### src/rtl/rotary_value_controller_pkg.sv
// Shared definitions for the rotary value controller.
//   rot_state_t : acceleration FSM states
//   rot_step_t  : decoded step direction for one cycle
package rotary_value_controller_pkg;

    typedef enum logic [2:0] {
        ROT_IDLE      = 3'd0,
        ROT_TRACK_CW  = 3'd1,
        ROT_TRACK_CCW = 3'd2,
        ROT_FAST_CW   = 3'd3,
        ROT_FAST_CCW  = 3'd4
    } rot_state_t;

    typedef enum logic [1:0] {
        ROT_STEP_NONE = 2'd0,
        ROT_STEP_CW   = 2'd1,
        ROT_STEP_CCW  = 2'd2
    } rot_step_t;

endpackage

### src/rtl/rotary_value_controller_if.sv
// Bundle of the encoder step inputs, load override and value handshake.
//   master : encoder/host side (drives steps, load, out_ready)
//   slave  : controller side (drives value, out_valid, accel_active)
interface rotary_value_controller_if #(
    parameter int WIDTH = 8
);
    logic             step_cw;
    logic             step_ccw;
    logic             load;
    logic [WIDTH-1:0] load_value;
    logic [WIDTH-1:0] value;
    logic             out_valid;
    logic             out_ready;
    logic             accel_active;

    modport master (
        output step_cw, step_ccw, load, load_value, out_ready,
        input  value, out_valid, accel_active
    );

    modport slave (
        input  step_cw, step_ccw, load, load_value, out_ready,
        output value, out_valid, accel_active
    );
endinterface

### src/rtl/rotary_accel_tracker.sv
// Acceleration tracker: watches processed steps and raises accel_active
// after ACCEL_COUNT same-direction steps each closer than ACCEL_WINDOW cycles.
//   clk, rst_n      : clock, asynchronous active-low reset
//   dir_cw, dir_ccw : one processed step this cycle (never both)
//   clear           : return to IDLE (load override)
//   accel_active    : registered accelerated-mode flag
module rotary_accel_tracker
    import rotary_value_controller_pkg::*;
#(
    parameter int ACCEL_WINDOW = 2000000,
    parameter int ACCEL_COUNT  = 3
) (
    input  logic clk,
    input  logic rst_n,
    input  logic dir_cw,
    input  logic dir_ccw,
    input  logic clear,
    output logic accel_active
);
    localparam int TW = $clog2(ACCEL_WINDOW + 2);
    localparam int SW = $clog2(ACCEL_COUNT + 2);
    localparam logic [TW-1:0] WIN = TW'(ACCEL_WINDOW);
    localparam logic [SW-1:0] CNT = SW'(ACCEL_COUNT);
    localparam logic [SW-1:0] ONE = SW'(1);

    rot_state_t    state_reg;
    logic [TW-1:0] timer_reg;
    logic [SW-1:0] streak_reg;
    logic          accel_reg;

    logic          same_dir;
    logic          fast_gap;
    logic [SW-1:0] streak_inc;
    rot_state_t    track_state;
    rot_state_t    fast_state;

    always_comb begin
        same_dir    = (dir_cw  && (state_reg == ROT_TRACK_CW  || state_reg == ROT_FAST_CW)) ||
                      (dir_ccw && (state_reg == ROT_TRACK_CCW || state_reg == ROT_FAST_CCW));
        fast_gap    = timer_reg < WIN;
        // Streak saturates at the threshold so it cannot overflow in FAST.
        streak_inc  = (streak_reg >= CNT) ? CNT : streak_reg + ONE;
        track_state = dir_cw ? ROT_TRACK_CW : ROT_TRACK_CCW;
        fast_state  = dir_cw ? ROT_FAST_CW  : ROT_FAST_CCW;
    end

    always_ff @(posedge clk or negedge rst_n) begin
        if (!rst_n) begin
            state_reg  <= ROT_IDLE;
            timer_reg  <= '0;
            streak_reg <= '0;
            accel_reg  <= 1'b0;
        end else if (clear) begin
            state_reg  <= ROT_IDLE;
            timer_reg  <= '0;
            streak_reg <= '0;
            accel_reg  <= 1'b0;
        end else if (dir_cw || dir_ccw) begin
            timer_reg <= '0;
            if (same_dir && fast_gap) begin
                streak_reg <= streak_inc;
                state_reg  <= (streak_inc >= CNT) ? fast_state : track_state;
                accel_reg  <= (streak_inc >= CNT);
            end else begin
                // First step, reversal, or a too-slow same-direction step
                // all start a fresh streak.
                streak_reg <= ONE;
                state_reg  <= (ONE >= CNT) ? fast_state : track_state;
                accel_reg  <= (ONE >= CNT);
            end
        end else begin
            if (timer_reg != WIN) begin
                timer_reg <= timer_reg + TW'(1);
            end else if (state_reg != ROT_IDLE) begin
                state_reg  <= ROT_IDLE;
                streak_reg <= '0;
                accel_reg  <= 1'b0;
            end
        end
    end

    assign accel_active = accel_reg;
endmodule

### src/rtl/rotary_value_controller.sv
// Rotary value controller: turns encoder step pulses into a bounded setting
// with saturate/wrap limits, load override, acceleration and a coalescing
// valid/ready change handshake.
//   clk, rst_n : clock, asynchronous active-low reset
//   bus        : step_cw/step_ccw/load/load_value/out_ready in,
//                value/out_valid/accel_active out
module rotary_value_controller
    import rotary_value_controller_pkg::*;
#(
    parameter int WIDTH        = 8,
    parameter int MIN_VALUE    = 0,
    parameter int MAX_VALUE    = 255,
    parameter int INIT_VALUE   = 0,
    parameter int WRAP         = 0,
    parameter int ACCEL_WINDOW = 2000000,
    parameter int ACCEL_COUNT  = 3,
    parameter int ACCEL_STEP   = 10
) (
    input logic clk,
    input logic rst_n,
    rotary_value_controller_if.slave bus
);
    // One extra bit so value+step never overflows before range checks.
    localparam int AW = WIDTH + 1;
    localparam logic [AW-1:0]    MIN_W    = AW'(MIN_VALUE);
    localparam logic [AW-1:0]    MAX_W    = AW'(MAX_VALUE);
    localparam logic [AW-1:0]    STEP_ACC = AW'(ACCEL_STEP);
    localparam logic [AW-1:0]    STEP_ONE = AW'(1);
    localparam logic [WIDTH-1:0] INIT_W   = WIDTH'(INIT_VALUE);

    logic [WIDTH-1:0] value_reg;
    logic [WIDTH-1:0] value_next;
    logic             valid_reg;
    logic             valid_next;
    logic             accel;

    rot_step_t        step_dir;
    logic [AW-1:0]    step_amt;
    logic [AW-1:0]    cur;
    logic [AW-1:0]    sum;
    logic [AW-1:0]    load_clamped;
    logic [AW-1:0]    result;
    logic             changed;

    always_comb begin
        step_dir = ROT_STEP_NONE;
        if (bus.step_cw && !bus.step_ccw) begin
            step_dir = ROT_STEP_CW;
        end else if (bus.step_ccw && !bus.step_cw) begin
            step_dir = ROT_STEP_CCW;
        end

        step_amt = accel ? STEP_ACC : STEP_ONE;
        cur      = {1'b0, value_reg};
        sum      = cur + step_amt;

        if ({1'b0, bus.load_value} < MIN_W) begin
            load_clamped = MIN_W;
        end else if ({1'b0, bus.load_value} > MAX_W) begin
            load_clamped = MAX_W;
        end else begin
            load_clamped = {1'b0, bus.load_value};
        end

        result = cur;
        if (bus.load) begin
            result = load_clamped;
        end else if (step_dir == ROT_STEP_CW) begin
            if (sum > MAX_W) begin
                result = (WRAP != 0) ? MIN_W + (sum - MAX_W - STEP_ONE) : MAX_W;
            end else begin
                result = sum;
            end
        end else if (step_dir == ROT_STEP_CCW) begin
            // cur < MIN+step is the unsigned form of cur-step < MIN.
            if (cur < MIN_W + step_amt) begin
                result = (WRAP != 0) ? MAX_W - (MIN_W + step_amt - cur - STEP_ONE) : MIN_W;
            end else begin
                result = cur - step_amt;
            end
        end

        value_next = WIDTH'(result);
        changed    = value_next != value_reg;

        // A change in the same cycle as an accept keeps valid asserted.
        if (changed) begin
            valid_next = 1'b1;
        end else if (valid_reg && bus.out_ready) begin
            valid_next = 1'b0;
        end else begin
            valid_next = valid_reg;
        end
    end

    always_ff @(posedge clk or negedge rst_n) begin
        if (!rst_n) begin
            value_reg <= INIT_W;
            valid_reg <= 1'b0;
        end else begin
            value_reg <= value_next;
            valid_reg <= valid_next;
        end
    end

    rotary_accel_tracker #(
        .ACCEL_WINDOW (ACCEL_WINDOW),
        .ACCEL_COUNT  (ACCEL_COUNT)
    ) u_tracker (
        .clk          (clk),
        .rst_n        (rst_n),
        .dir_cw       (!bus.load && step_dir == ROT_STEP_CW),
        .dir_ccw      (!bus.load && step_dir == ROT_STEP_CCW),
        .clear        (bus.load),
        .accel_active (accel)
    );

    assign bus.value        = value_reg;
    assign bus.out_valid    = valid_reg;
    assign bus.accel_active = accel;
endmodule
### src/flat_wrapper.sv
// flat-port wrapper written by rule: the top's interface ports become plain ports
module rotary_value_controller_flat import rotary_value_controller_pkg::*;
#(
    parameter int WIDTH        = 8,
    parameter int MIN_VALUE    = 0,
    parameter int MAX_VALUE    = 255,
    parameter int INIT_VALUE   = 0,
    parameter int WRAP         = 0,
    parameter int ACCEL_WINDOW = 2000000,
    parameter int ACCEL_COUNT  = 3,
    parameter int ACCEL_STEP   = 10
)
  (clk, rst_n, bus_step_cw, bus_step_ccw, bus_load, bus_load_value, bus_out_ready, bus_value, bus_out_valid, bus_accel_active);
  rotary_value_controller_if #(.WIDTH(WIDTH)) bus_i ();
  input logic clk;
  input logic rst_n;
  input wire logic [$bits(bus_i.step_cw)-1:0] bus_step_cw;
  input wire logic [$bits(bus_i.step_ccw)-1:0] bus_step_ccw;
  input wire logic [$bits(bus_i.load)-1:0] bus_load;
  input wire logic [$bits(bus_i.load_value)-1:0] bus_load_value;
  input wire logic [$bits(bus_i.out_ready)-1:0] bus_out_ready;
  output wire logic [$bits(bus_i.value)-1:0] bus_value;
  output wire logic [$bits(bus_i.out_valid)-1:0] bus_out_valid;
  output wire logic [$bits(bus_i.accel_active)-1:0] bus_accel_active;
  assign bus_i.step_cw = bus_step_cw;
  assign bus_i.step_ccw = bus_step_ccw;
  assign bus_i.load = bus_load;
  assign bus_i.load_value = bus_load_value;
  assign bus_i.out_ready = bus_out_ready;
  assign bus_value = bus_i.value;
  assign bus_out_valid = bus_i.out_valid;
  assign bus_accel_active = bus_i.accel_active;
  rotary_value_controller #(.WIDTH(WIDTH), .MIN_VALUE(MIN_VALUE), .MAX_VALUE(MAX_VALUE), .INIT_VALUE(INIT_VALUE), .WRAP(WRAP), .ACCEL_WINDOW(ACCEL_WINDOW), .ACCEL_COUNT(ACCEL_COUNT), .ACCEL_STEP(ACCEL_STEP)) u_core (.clk(clk), .rst_n(rst_n), .bus(bus_i));
endmodule
### config.mk
export PLATFORM = asap7
export DESIGN_NAME = rotary_value_controller_flat
export DESIGN_NICKNAME = d
export VERILOG_FILES = /design/src/rtl/rotary_value_controller_pkg.sv /design/src/rtl/rotary_value_controller_if.sv /design/src/rtl/rotary_accel_tracker.sv /design/src/rtl/rotary_value_controller.sv /design/src/flat_wrapper.sv
export SDC_FILE = /design/constraint.sdc
export NUM_CORES = 1
export LEC_CHECK = 0
export BUFFER_PORTS_ARGS = -buffer_cell BUFx2_ASAP7_75t_R
export CAP_MARGIN = 20
export CORE_ASPECT_RATIO = 0.6
export CORE_MARGIN = 1.5
export CORE_UTILIZATION = 60
export CORNER = TC
export CTS_BUF_LIST = BUFx4_ASAP7_75t_R BUFx8_ASAP7_75t_R BUFx16f_ASAP7_75t_R
export CTS_CLUSTER_SIZE = 8
export DETAILED_ROUTE_END_ITERATION = 8
export GPL_ROUTABILITY_DRIVEN = 0
export PLACE_DENSITY_LB_ADDON = 0.1
export SYNTH_ARGS = -nofsm -noshare
export SYNTH_HDL_FRONTEND = slang
export SYNTH_SLANG_ARGS = --single-unit
### constraint.sdc
# times in ps, capacitances in fF
create_clock -name clk -period 615 [get_ports clk]
set_input_delay 92.25 -clock clk [delete_from_list [all_inputs] [get_ports clk]]
set_output_delay 92.25 -clock clk [all_outputs]
set_load 1 [all_outputs]
==> results of run 1 <==
==> per-layer routing <==
metal  GRT usage  up-vias
M7             0        -
M6             0        0
M5        0.0129        0
M4        0.0318       21
M3         0.109      202
M2         0.198     1393
M1             -      981
==> power groups by stage <==
| stage | Clock, mW | Sequential, mW | Combinational (mW) |
|---|---|---|---|
| 6_report | 0.0477 | 0.0534 | 0.0433 |
| 5_1_grt | 0.0502 | 0.0538 | 0.0453 |
| 4_1_cts | 0.0481 | 0.0533 | 0.0432 |
| 3_5_place_dp | 0 | 0.0547 | 0.0431 |
| 3_3_place_gp | 0 | 0.0546 | 0.0430 |
| 2_1_floorplan | 0 | 0.0506 | 0.0402 |
==> cell families after synthesis <==
kind of cell	after synthesis	synth area share
XOR/XNOR	21	0.0950
other	1	0.00123
AO/OA/AOI/OAI	54	0.178
flip-flops	36	0.385
buffers and inverters	35	0.0531
AND/OR/NAND/NOR	110	0.288
==> area by class of cell <==
cell class	count	area (um^2)	share of cell area
Clock buffer	8	0.889	0.0222
Sequential cell	36	13.6	0.341
Multi-Input combinational cell	185	19.9	0.496
Tie cell	36	1.57	0.0393
Inverter	24	1.06	0.0266
Timing Repair Buffer	24	1.76	0.0441
Tap cell	42	1.22	0.0306
==> layout by cell type (no fill, tap or decap) <==
cell,Yosys,layout
AND2x2,12,12
AND3x1,26,26
AND3x2,1,1
AND4x1,4,4
AND5x1,3,3
AO21x1,12,12
AO221x1,3,3
AO222x2,1,1
AO31x2,1,1
AO32x1,3,3
AOI211x1,1,1
AOI21x1,1,1
AOI22x1,2,2
BUFx2,10,23
BUFx3,1,1
BUFx4,0,7
BUFx8,0,1
DFFASRHQNx1,36,36
INVx1,23,23
INVx2,1,1
NAND2x1,21,21
NAND3x1,1,1
NOR2x1,4,4
NOR3x1,1,1
OA211x2,3,3
OA21x2,9,9
OA22x2,3,3
OAI21x1,14,14
OAI22x1,1,1
OR2x2,8,8
OR3x1,16,16
OR4x1,8,8
OR5x1,5,5
TIEHIx1,1,36
XNOR2x2,16,16
XOR2x2,5,5
==> worst max-delay path: stages (launching register included) <==
cell	delay, ps
DFFASRHQNx1	80
OR5x1	67
OR4x1	55
OR3x1	45
OR3x1	45
OR3x1	43
OR3x1	44
XOR2x2	39
AND2x2	19
==> path summary, 6_finish.rpt <==
path / startpoint / to / slack (ps) / cells past startpoint
max: u_core.u_tracker.timer_reg[0]$_DFFE_PN0P_ / u_core.u_tracker.timer_reg[19]$_DFFE_PN0P_ / 159 / 8
min: u_core.u_tracker.streak_reg[0]$_DFFE_PN0P_ / u_core.u_tracker.streak_reg[0]$_DFFE_PN0P_ / 56 / 1
max reg2reg: u_core.u_tracker.timer_reg[0]$_DFFE_PN0P_ / u_core.u_tracker.timer_reg[19]$_DFFE_PN0P_ / 159 / 8
min reg2reg: u_core.u_tracker.streak_reg[0]$_DFFE_PN0P_ / u_core.u_tracker.streak_reg[0]$_DFFE_PN0P_ / 56 / 1
max in group asynchronous: rst_n / u_core.bus.value[1]$_DFF_PN0_ / 520 / 1
min in group asynchronous: rst_n / u_core.u_tracker.timer_reg[13]$_DFFE_PN0P_ / 59 / 1
==> metrics, run 1 <==
drt wl/cell=approximately 1.9 um; CTS tree=done; sw frac=0.339; cts hold-fix bufs=0; final setup violating endpoints=0; Worst-path clk slew=~21 ps; Post-CTS Resized=0; synth cell count leaders=DFFASRHQNx1, AND3x1, INVx1; slew margin rel.=0.509; Die Ht=8.95 um; P per Cell Area=3610 mW/mm^2; vias in the first global route=2244; RSZ-0062 raised after global routing=false; dpl hpwl=510 um; WHS=56.3 ps; placed cell area=39.1 um^2; Cells after DPL=about 350; FP Rows=21; Die X=12.9 um; crit share post-route=0.741; Worst-Margin Slew=157 ps; worst endpoint required time=653 ps; Skew-Pair Late Insertion Delay=55 ps; top-count cell post-synth=DFFASRHQNx1; M2 wire length=~290 um; mapped cell area=35.4 um^2; Async SR Flop Fraction=1.00; Finished Layout Cells=between 300 and 400; most area-hungry cell type in the Yosys netlist=DFFASRHQNx1; Synth Area per Inst=around 0.14 um^2; first-pass GRT wire length=1070 um; leak pwr=approximately 27 nW; Seq/Total Area, Yosys=0.385; Gate power share=0.300; TritonCTS Buffers=5; initial core utilization=0.633; WL M4=105 um; CTS H-tree lvls=2; Psw=0.0490 mW; M3 wire length=261 um; crit path launch type=flip-flop; maximum vdd drop=0.00185 V; max-slew violation count=0; Pint=~0.095 mW; Fmax=2190 MHz; grt total ovfl=0; Max clock buf depth=2; First-pass DRT Iterations=4; die area=116 um^2; drt drc=0; GR Util All Layers=0.0710; gate count of the mapped netlist=between 200 and 300; total negative slack=0 ps; share of cells above drive strength 1=0.294; flops & latches, synth=36; Port Buffers=23; Unique masters post-synth=34; Flop pwr share=0.370; Hold Path Class=flip-flop to flip-flop; Max-Cap Viols=0; CP Max Fanout=6; Worst Path Arrival=about 490 ps; 1st-iter DRT viols=89; fin area=about 40 um^2; synth warn=1; status=completed; Clock Skew=3.23 ps; routed wire length=666 um; dpl ws=168 ps; crit end category=flip-flop; max FFs per register=21; Max Used Layer=M5; Filler cells=300; Synth area leaders=DFFASRHQNx1, XNOR2x2, AND3x1; Vias=2597; Final Total Pwr=0.144 mW; Tmin final=about 460 ps; Final Util=0.715; Clk pwr share=0.330; CTS root buffer=BUFx4; core area=approximately 56 um^2; Layout Nets=326; largest net degree at the start of global routing=37; top-area cell type share of the netlist area=0.385; io pins=24; synth-to-layout area growth=13.0%; worst setup margin=159 ps; clock sink total=36; Final Hold Fails=0; postcts setup bufs=0; main flop type after synthesis=DFFASRHQNx1; Routed Antenna Nets=0; Avg Vias per Cell=approximately 7.3; # diodes=0; critical path class=flip-flop to flip-flop
(Power assumes the default switching activity.)
==> run 2, diff against run 1 <==
- clock period: 615 -> 420 ps (I/O delays scaled with it)
==> run 2 against run 1 <==
Critical path depth unchanged. Worst hold slack lost 26 ps. Power rose by 50%. Worst setup slack got worse by 140 ps. Clock power rose by 47%. Utilization increased by 2.8 points. Clock skew up 0.35 ps. Critical endpoint unchanged. Largest cell class unchanged. Largest power group unchanged.
==> metrics, run 2 (same netlist as run 1, synthesis figures left out) <==
share of cells above drive strength 1=0.332; Final Hold Fails=0; Filler cells=303; Post-CTS Resized=0; Routed Antenna Nets=0; RSZ-0062 raised after global routing=false; synth-to-layout area growth=17.4%; first-pass GRT wire length=1150 um; cts hold-fix bufs=0; max FFs per register=21; most frequent cells in the layout=DFFASRHQNx1, TIEHIx1, AND3x1; dpl hpwl=between 500 and 600 um; Final Util=0.743; postcts setup bufs=0; Worst-Margin Slew=between 150 and 200 ps; P per Cell Area=5200 mW/mm^2; Skew-Pair Late Insertion Delay=55 ps; grt total ovfl=0; Finished Layout Cells=373; initial core utilization=0.633; largest net degree at the start of global routing=37; routed wire length=between 700 and 800 um; leak pwr=30.5 nW; Worst Path Arrival=444 ps; status=completed; CTS H-tree lvls=2; vias in the first global route=around 2300; Hold Path Class=primary input to async pin; final setup violating endpoints=0; worst setup margin=15.7 ps; WHS=~30 ps; CTS root buffer=BUFx4; io pins=24; CP Max Fanout=4; die area=116 um^2; crit end category=flip-flop; TritonCTS Buffers=5; M2 wire length=295 um; Avg Vias per Cell=7.32; # diodes=0; M3 wire length=277 um; 1st-iter DRT viols=between 100 and 150; Fmax=~2500 MHz; clock sink total=36; Die Ht=8.95 um; Clock Skew=3.58 ps; worst endpoint required time=about 460 ps; Layout Nets=344; critical path class=flip-flop to flip-flop; drt drc=0; WL M4=122 um; Max clock buf depth=2; FP Rows=21; Cells after DPL=365; Port Buffers=23; Die X=12.9 um; total negative slack=0 ps; GR Util All Layers=0.0776; drt wl/cell=1.90 um; max-slew violation count=0; placed cell area=40.7 um^2; fin area=about 42 um^2; slew margin rel.=0.506; Tmin final=404 ps; CTS tree=done; dpl ws=22.2 ps; Final Total Pwr=roughly 0.22 mW; maximum vdd drop=0.00309 V; crit share post-route=0.963; Max-Cap Viols=0; crit path launch type=flip-flop; Vias=between 2000 and 3000; First-pass DRT Iterations=3; core area=between 50 and 60 um^2; Worst-path clk slew=21 ps
run 2: cell types whose count changed in the layout (fill, tap and decap cells not counted):
| cell | previous run | this run |
|---|---|---|
| BUFx3 | 1 | 19 |
run 2: worst paths after layout:
kind / start / endpoint / slack, ps / depth (start not counted)
max reg2reg: u_core.u_tracker.timer_reg[4]$_DFFE_PN0P_ / u_core.u_tracker.timer_reg[19]$_DFFE_PN0P_ / 16 / 8
max: u_core.u_tracker.timer_reg[4]$_DFFE_PN0P_ / u_core.u_tracker.timer_reg[19]$_DFFE_PN0P_ / 16 / 8
min reg2reg: u_core.u_tracker.streak_reg[0]$_DFFE_PN0P_ / u_core.u_tracker.streak_reg[0]$_DFFE_PN0P_ / 57 / 1
min in group clk: bus_load_value[3] / u_core.bus.value[3]$_DFF_PN0_ / 32 / 3
max in group asynchronous: rst_n / u_core.bus.value[1]$_DFF_PN0_ / 353 / 1
min: rst_n / u_core.u_tracker.timer_reg[12]$_DFFE_PN0P_ / 30 / 1
run 2: cell type report:
| class | count | area (um^2) | area share |
|---|---|---|---|
| inverter | 24 | 1.06 | 0.0256 |
| tie | 36 | 1.57 | 0.0378 |
| tap | 42 | 1.22 | 0.0294 |
| clock buffer | 8 | 0.889 | 0.0214 |
| timing repair buffer | 42 | 3.34 | 0.0802 |
| sequential | 36 | 13.6 | 0.328 |
| multi-input combinational | 185 | 19.9 | 0.478 |
run 2: layer usage:
metal | share of wire | GRT usage | vias up
M5 | 0.023 | 0.0180 | 0
M7 | 0 | 0 | -
M4 | 0.17 | 0.0249 | 19
M1 | - | - | 1017
M2 | 0.42 | 0.219 | 1446
M3 | 0.39 | 0.122 | 249
M6 | 0 | 0 | 0
run 2: critical path, cell delays in order (launching register included):
cell         delay (ps)
DFFASRHQNx1          69
OR5x1                56
OR4x1                52
OR3x1                37
OR3x1                34
OR3x1                39
OR3x1                43
XOR2x2               38
AND2x2               19
run 2: where the power goes:
part / internal, mW / switching, mW
clock network: 0.0378 / 0.0325
logic: 0.0359 / 0.0342
registers: 0.0689 / 0.00695
total: 0.143 / 0.0736
==> run 3, diff against run 2 <==
- ABC_AREA: not set -> 1
- clock period: 420 -> 429 ps (I/O delays scaled with it)
==> run 3 against run 2 <==
Sequential cell count is the same. Global-route usage shrank 0.23 points. Clock skew shrank 0.50 ps. Non-clock buffer count shrank 17.
==> metrics, run 3 <==
Avg Vias per Cell=6.73; total negative slack=0 ps; CTS H-tree lvls=2; drt wl/cell=1.80 um; multi-input logic area=23.8 um^2; worst endpoint required time=466 ps; routed wire length=775 um; CTS root buffer=BUFx4; Worst Path Arrival=420 ps; M2 wire length=approximately 350 um; CP startpoint=u_core.u_tracker.accel_active$_DFFE_PN0P_; Synth area leaders=DFFASRHQNx1, AOI21x1, NAND2x1; critical path class=flip-flop to flip-flop; Die Ht=9.42 um; crit path launch type=flip-flop; crit end category=flip-flop; cts hold-fix bufs=0; Filler cells=368; Fmax=~2600 MHz; Worst-path clk slew=21 ps; RR Startpoint=u_core.u_tracker.accel_active$_DFFE_PN0P_; Post-CTS Resized=0; most frequent cells in the layout=INVx1, NAND2x1, DFFASRHQNx1, TIEHIx1, NOR2x1; Reg area=13.6 um^2; 1st-iter DRT viols=between 40 and 50; main flop type after synthesis=DFFASRHQNx1; # diodes=0; max FFs per register=21; FF-to-FF End=u_core.bus.out_valid$_DFFE_PN0P_; status=completed; Final Hold Fails=0; clock sink total=36; Skew-Pair Late Insertion Delay=55 ps; core area=66.1 um^2; Slowest cell on crit path=DFFASRHQNx1; Routed Antenna Nets=0; CP Max Fanout=9; First-pass DRT Iterations=4; postcts setup bufs=0; Tmin final=382 ps; io pins=24; initial core utilization=0.624; Seq/Total Area, Yosys=0.331; mapped cell area=41.2 um^2; dpl hpwl=639 um; first-pass GRT wire length=1270 um; most area-hungry cell type in the Yosys netlist=DFFASRHQNx1; gate count of the mapped netlist=327; drt drc=0; Port Buffers=23; flops & latches, synth=36; Synth Area per Inst=0.126 um^2; top-count cell post-synth=INVx1; Vias=between 2000 and 3000; vias in the first global route=2578; slew margin rel.=0.487; Max-Cap Viols=0; Reg2Reg Depth=10; worst path cell trace=XNOR2x1 -> OAI21x1 -> NAND3x1 -> NAND2x1 -> AOI21x1 -> XOR2x1 -> NOR2x1 -> NAND2x1 -> NOR2x1 -> NAND2x2; Unique masters post-synth=36; Async SR Flop Fraction=1.00; commonest non-fill, non-tap cell in the layout=INVx1; P per Cell Area=4610 mW/mm^2; synth cell count leaders=INVx1, NAND2x1, DFFASRHQNx1; WL M4=110 um; final setup violating endpoints=0; Worst-Margin Slew=164 ps; CTS tree=done; GR Util All Layers=0.0753; synth-to-layout area growth=10.4%; leak pwr=29.7 nW; max-slew violation count=0; Die X=13.7 um; Layout Nets=399; top-area cell type share of the netlist area=0.331; crit share post-route=0.891; TritonCTS Buffers=5; share of cells above drive strength 1=0.216; Hold Path Class=primary input to async pin; maximum vdd drop=0.00320 V; M3 wire length=300 um; grt total ovfl=0; Max Used Layer=M5; Final Total Pwr=0.210 mW; die area=129 um^2; Reg2Reg Setup Slack=47 ps; worst setup path end=u_core.bus.out_valid$_DFFE_PN0P_; CP peak stage delay=just over 100 ps; Max clock buf depth=2; largest net degree at the start of global routing=37; synth warn=1; Clock Skew=approximately 3 ps; Final Util=0.689; FP Rows=23; RSZ-0062 raised after global routing=false
==> run 3: cell count changes in the layout (fill, tap and decap cells not counted), moves of 11 or more <==
cell / delta
INVx1: +24
XNOR2x2: -15
OAI21x1: +11
BUFx3: -17
NOR2x1: +26
NAND2x1: +16
AOI21x1: +28
==> run 3: through the flow <==
step | cells | hold WS [ps] | setup slack [ps] | area [um^2]
finish | 431 | 30.0 | 46.7 | 45.5
global route | 431 | 33.0 | 32.5 | 45.5
CTS | 431 | 34.6 | 47.4 | 45.5
detailed placement | 424 | 62.7 | 50.3 | 44.9
global placement | 424 | 63.2 | 57.7 | 44.9
floorplan | 362 | 43.2 | 92.6 | 42.8
==> run 3: cell families (layout without fill, tap and decap cells) <==
group           after synthesis  in the layout  synth area share
compound gates               77             77             0.206
flops                        36             36             0.331
xor+xnor                     13             13            0.0513
buf+inv                      64             87            0.0905
other cells                   1             36           0.00106
simple gates                136            136             0.320
==> run 3: per-layer routing <==
metal,global-route usage,vias to the layer above
M4,0.0270,21
M5,0.0126,0
M1,-,1125
M7,0,-
M2,0.213,1542
M6,0,0
M3,0.116,212
==> run 3: cell type report <==
class / count / area share
tie: 36 / 0.0346
inverter: 55 / 0.0580
sequential: 36 / 0.300
clock inverter: 1 / 0.00128
tap: 46 / 0.0295
multi-input combinational: 226 / 0.523
timing repair buffer: 25 / 0.0407
clock buffer: 6 / 0.0134
==> run 3: how the worst min path moves through the flow <==
stage | start | to | depth (start not counted)
finish | rst_n | u_core.bus.value[5]$_DFF_PN0_ | 1
floorplan | rst_n | u_core.bus.out_valid$_DFFE_PN0P_ | 0
global route | rst_n | u_core.bus.value[4]$_DFF_PN0_ | 1
global placement | u_core.u_tracker.timer_reg[14]$_DFFE_PN0P_ | u_core.u_tracker.timer_reg[14]$_DFFE_PN0P_ | 1
CTS | rst_n | u_core.bus.value[5]$_DFF_PN0_ | 1
detailed placement | u_core.u_tracker.timer_reg[17]$_DFFE_PN0P_ | u_core.u_tracker.timer_reg[17]$_DFFE_PN0P_ | 1
==> run 3: where the power goes <==
part,internal (mW),switching (mW),total (mW)
Sequential,0.0669,0.00920,0.0761
Clock,0.0258,0.0310,0.0568
Combinational,0.0305,0.0465,0.0771
Total,0.123,0.0867,0.210
==> run 3: worst max-delay path, delay by kind of cell (launching register included) <==
kind                      cells  cell delay (ps)
DFF                           1              101
AOI/OAI and AO/OA             2               58
xor gates and xnor gates      2               83
and+or+nand+nor               6              121
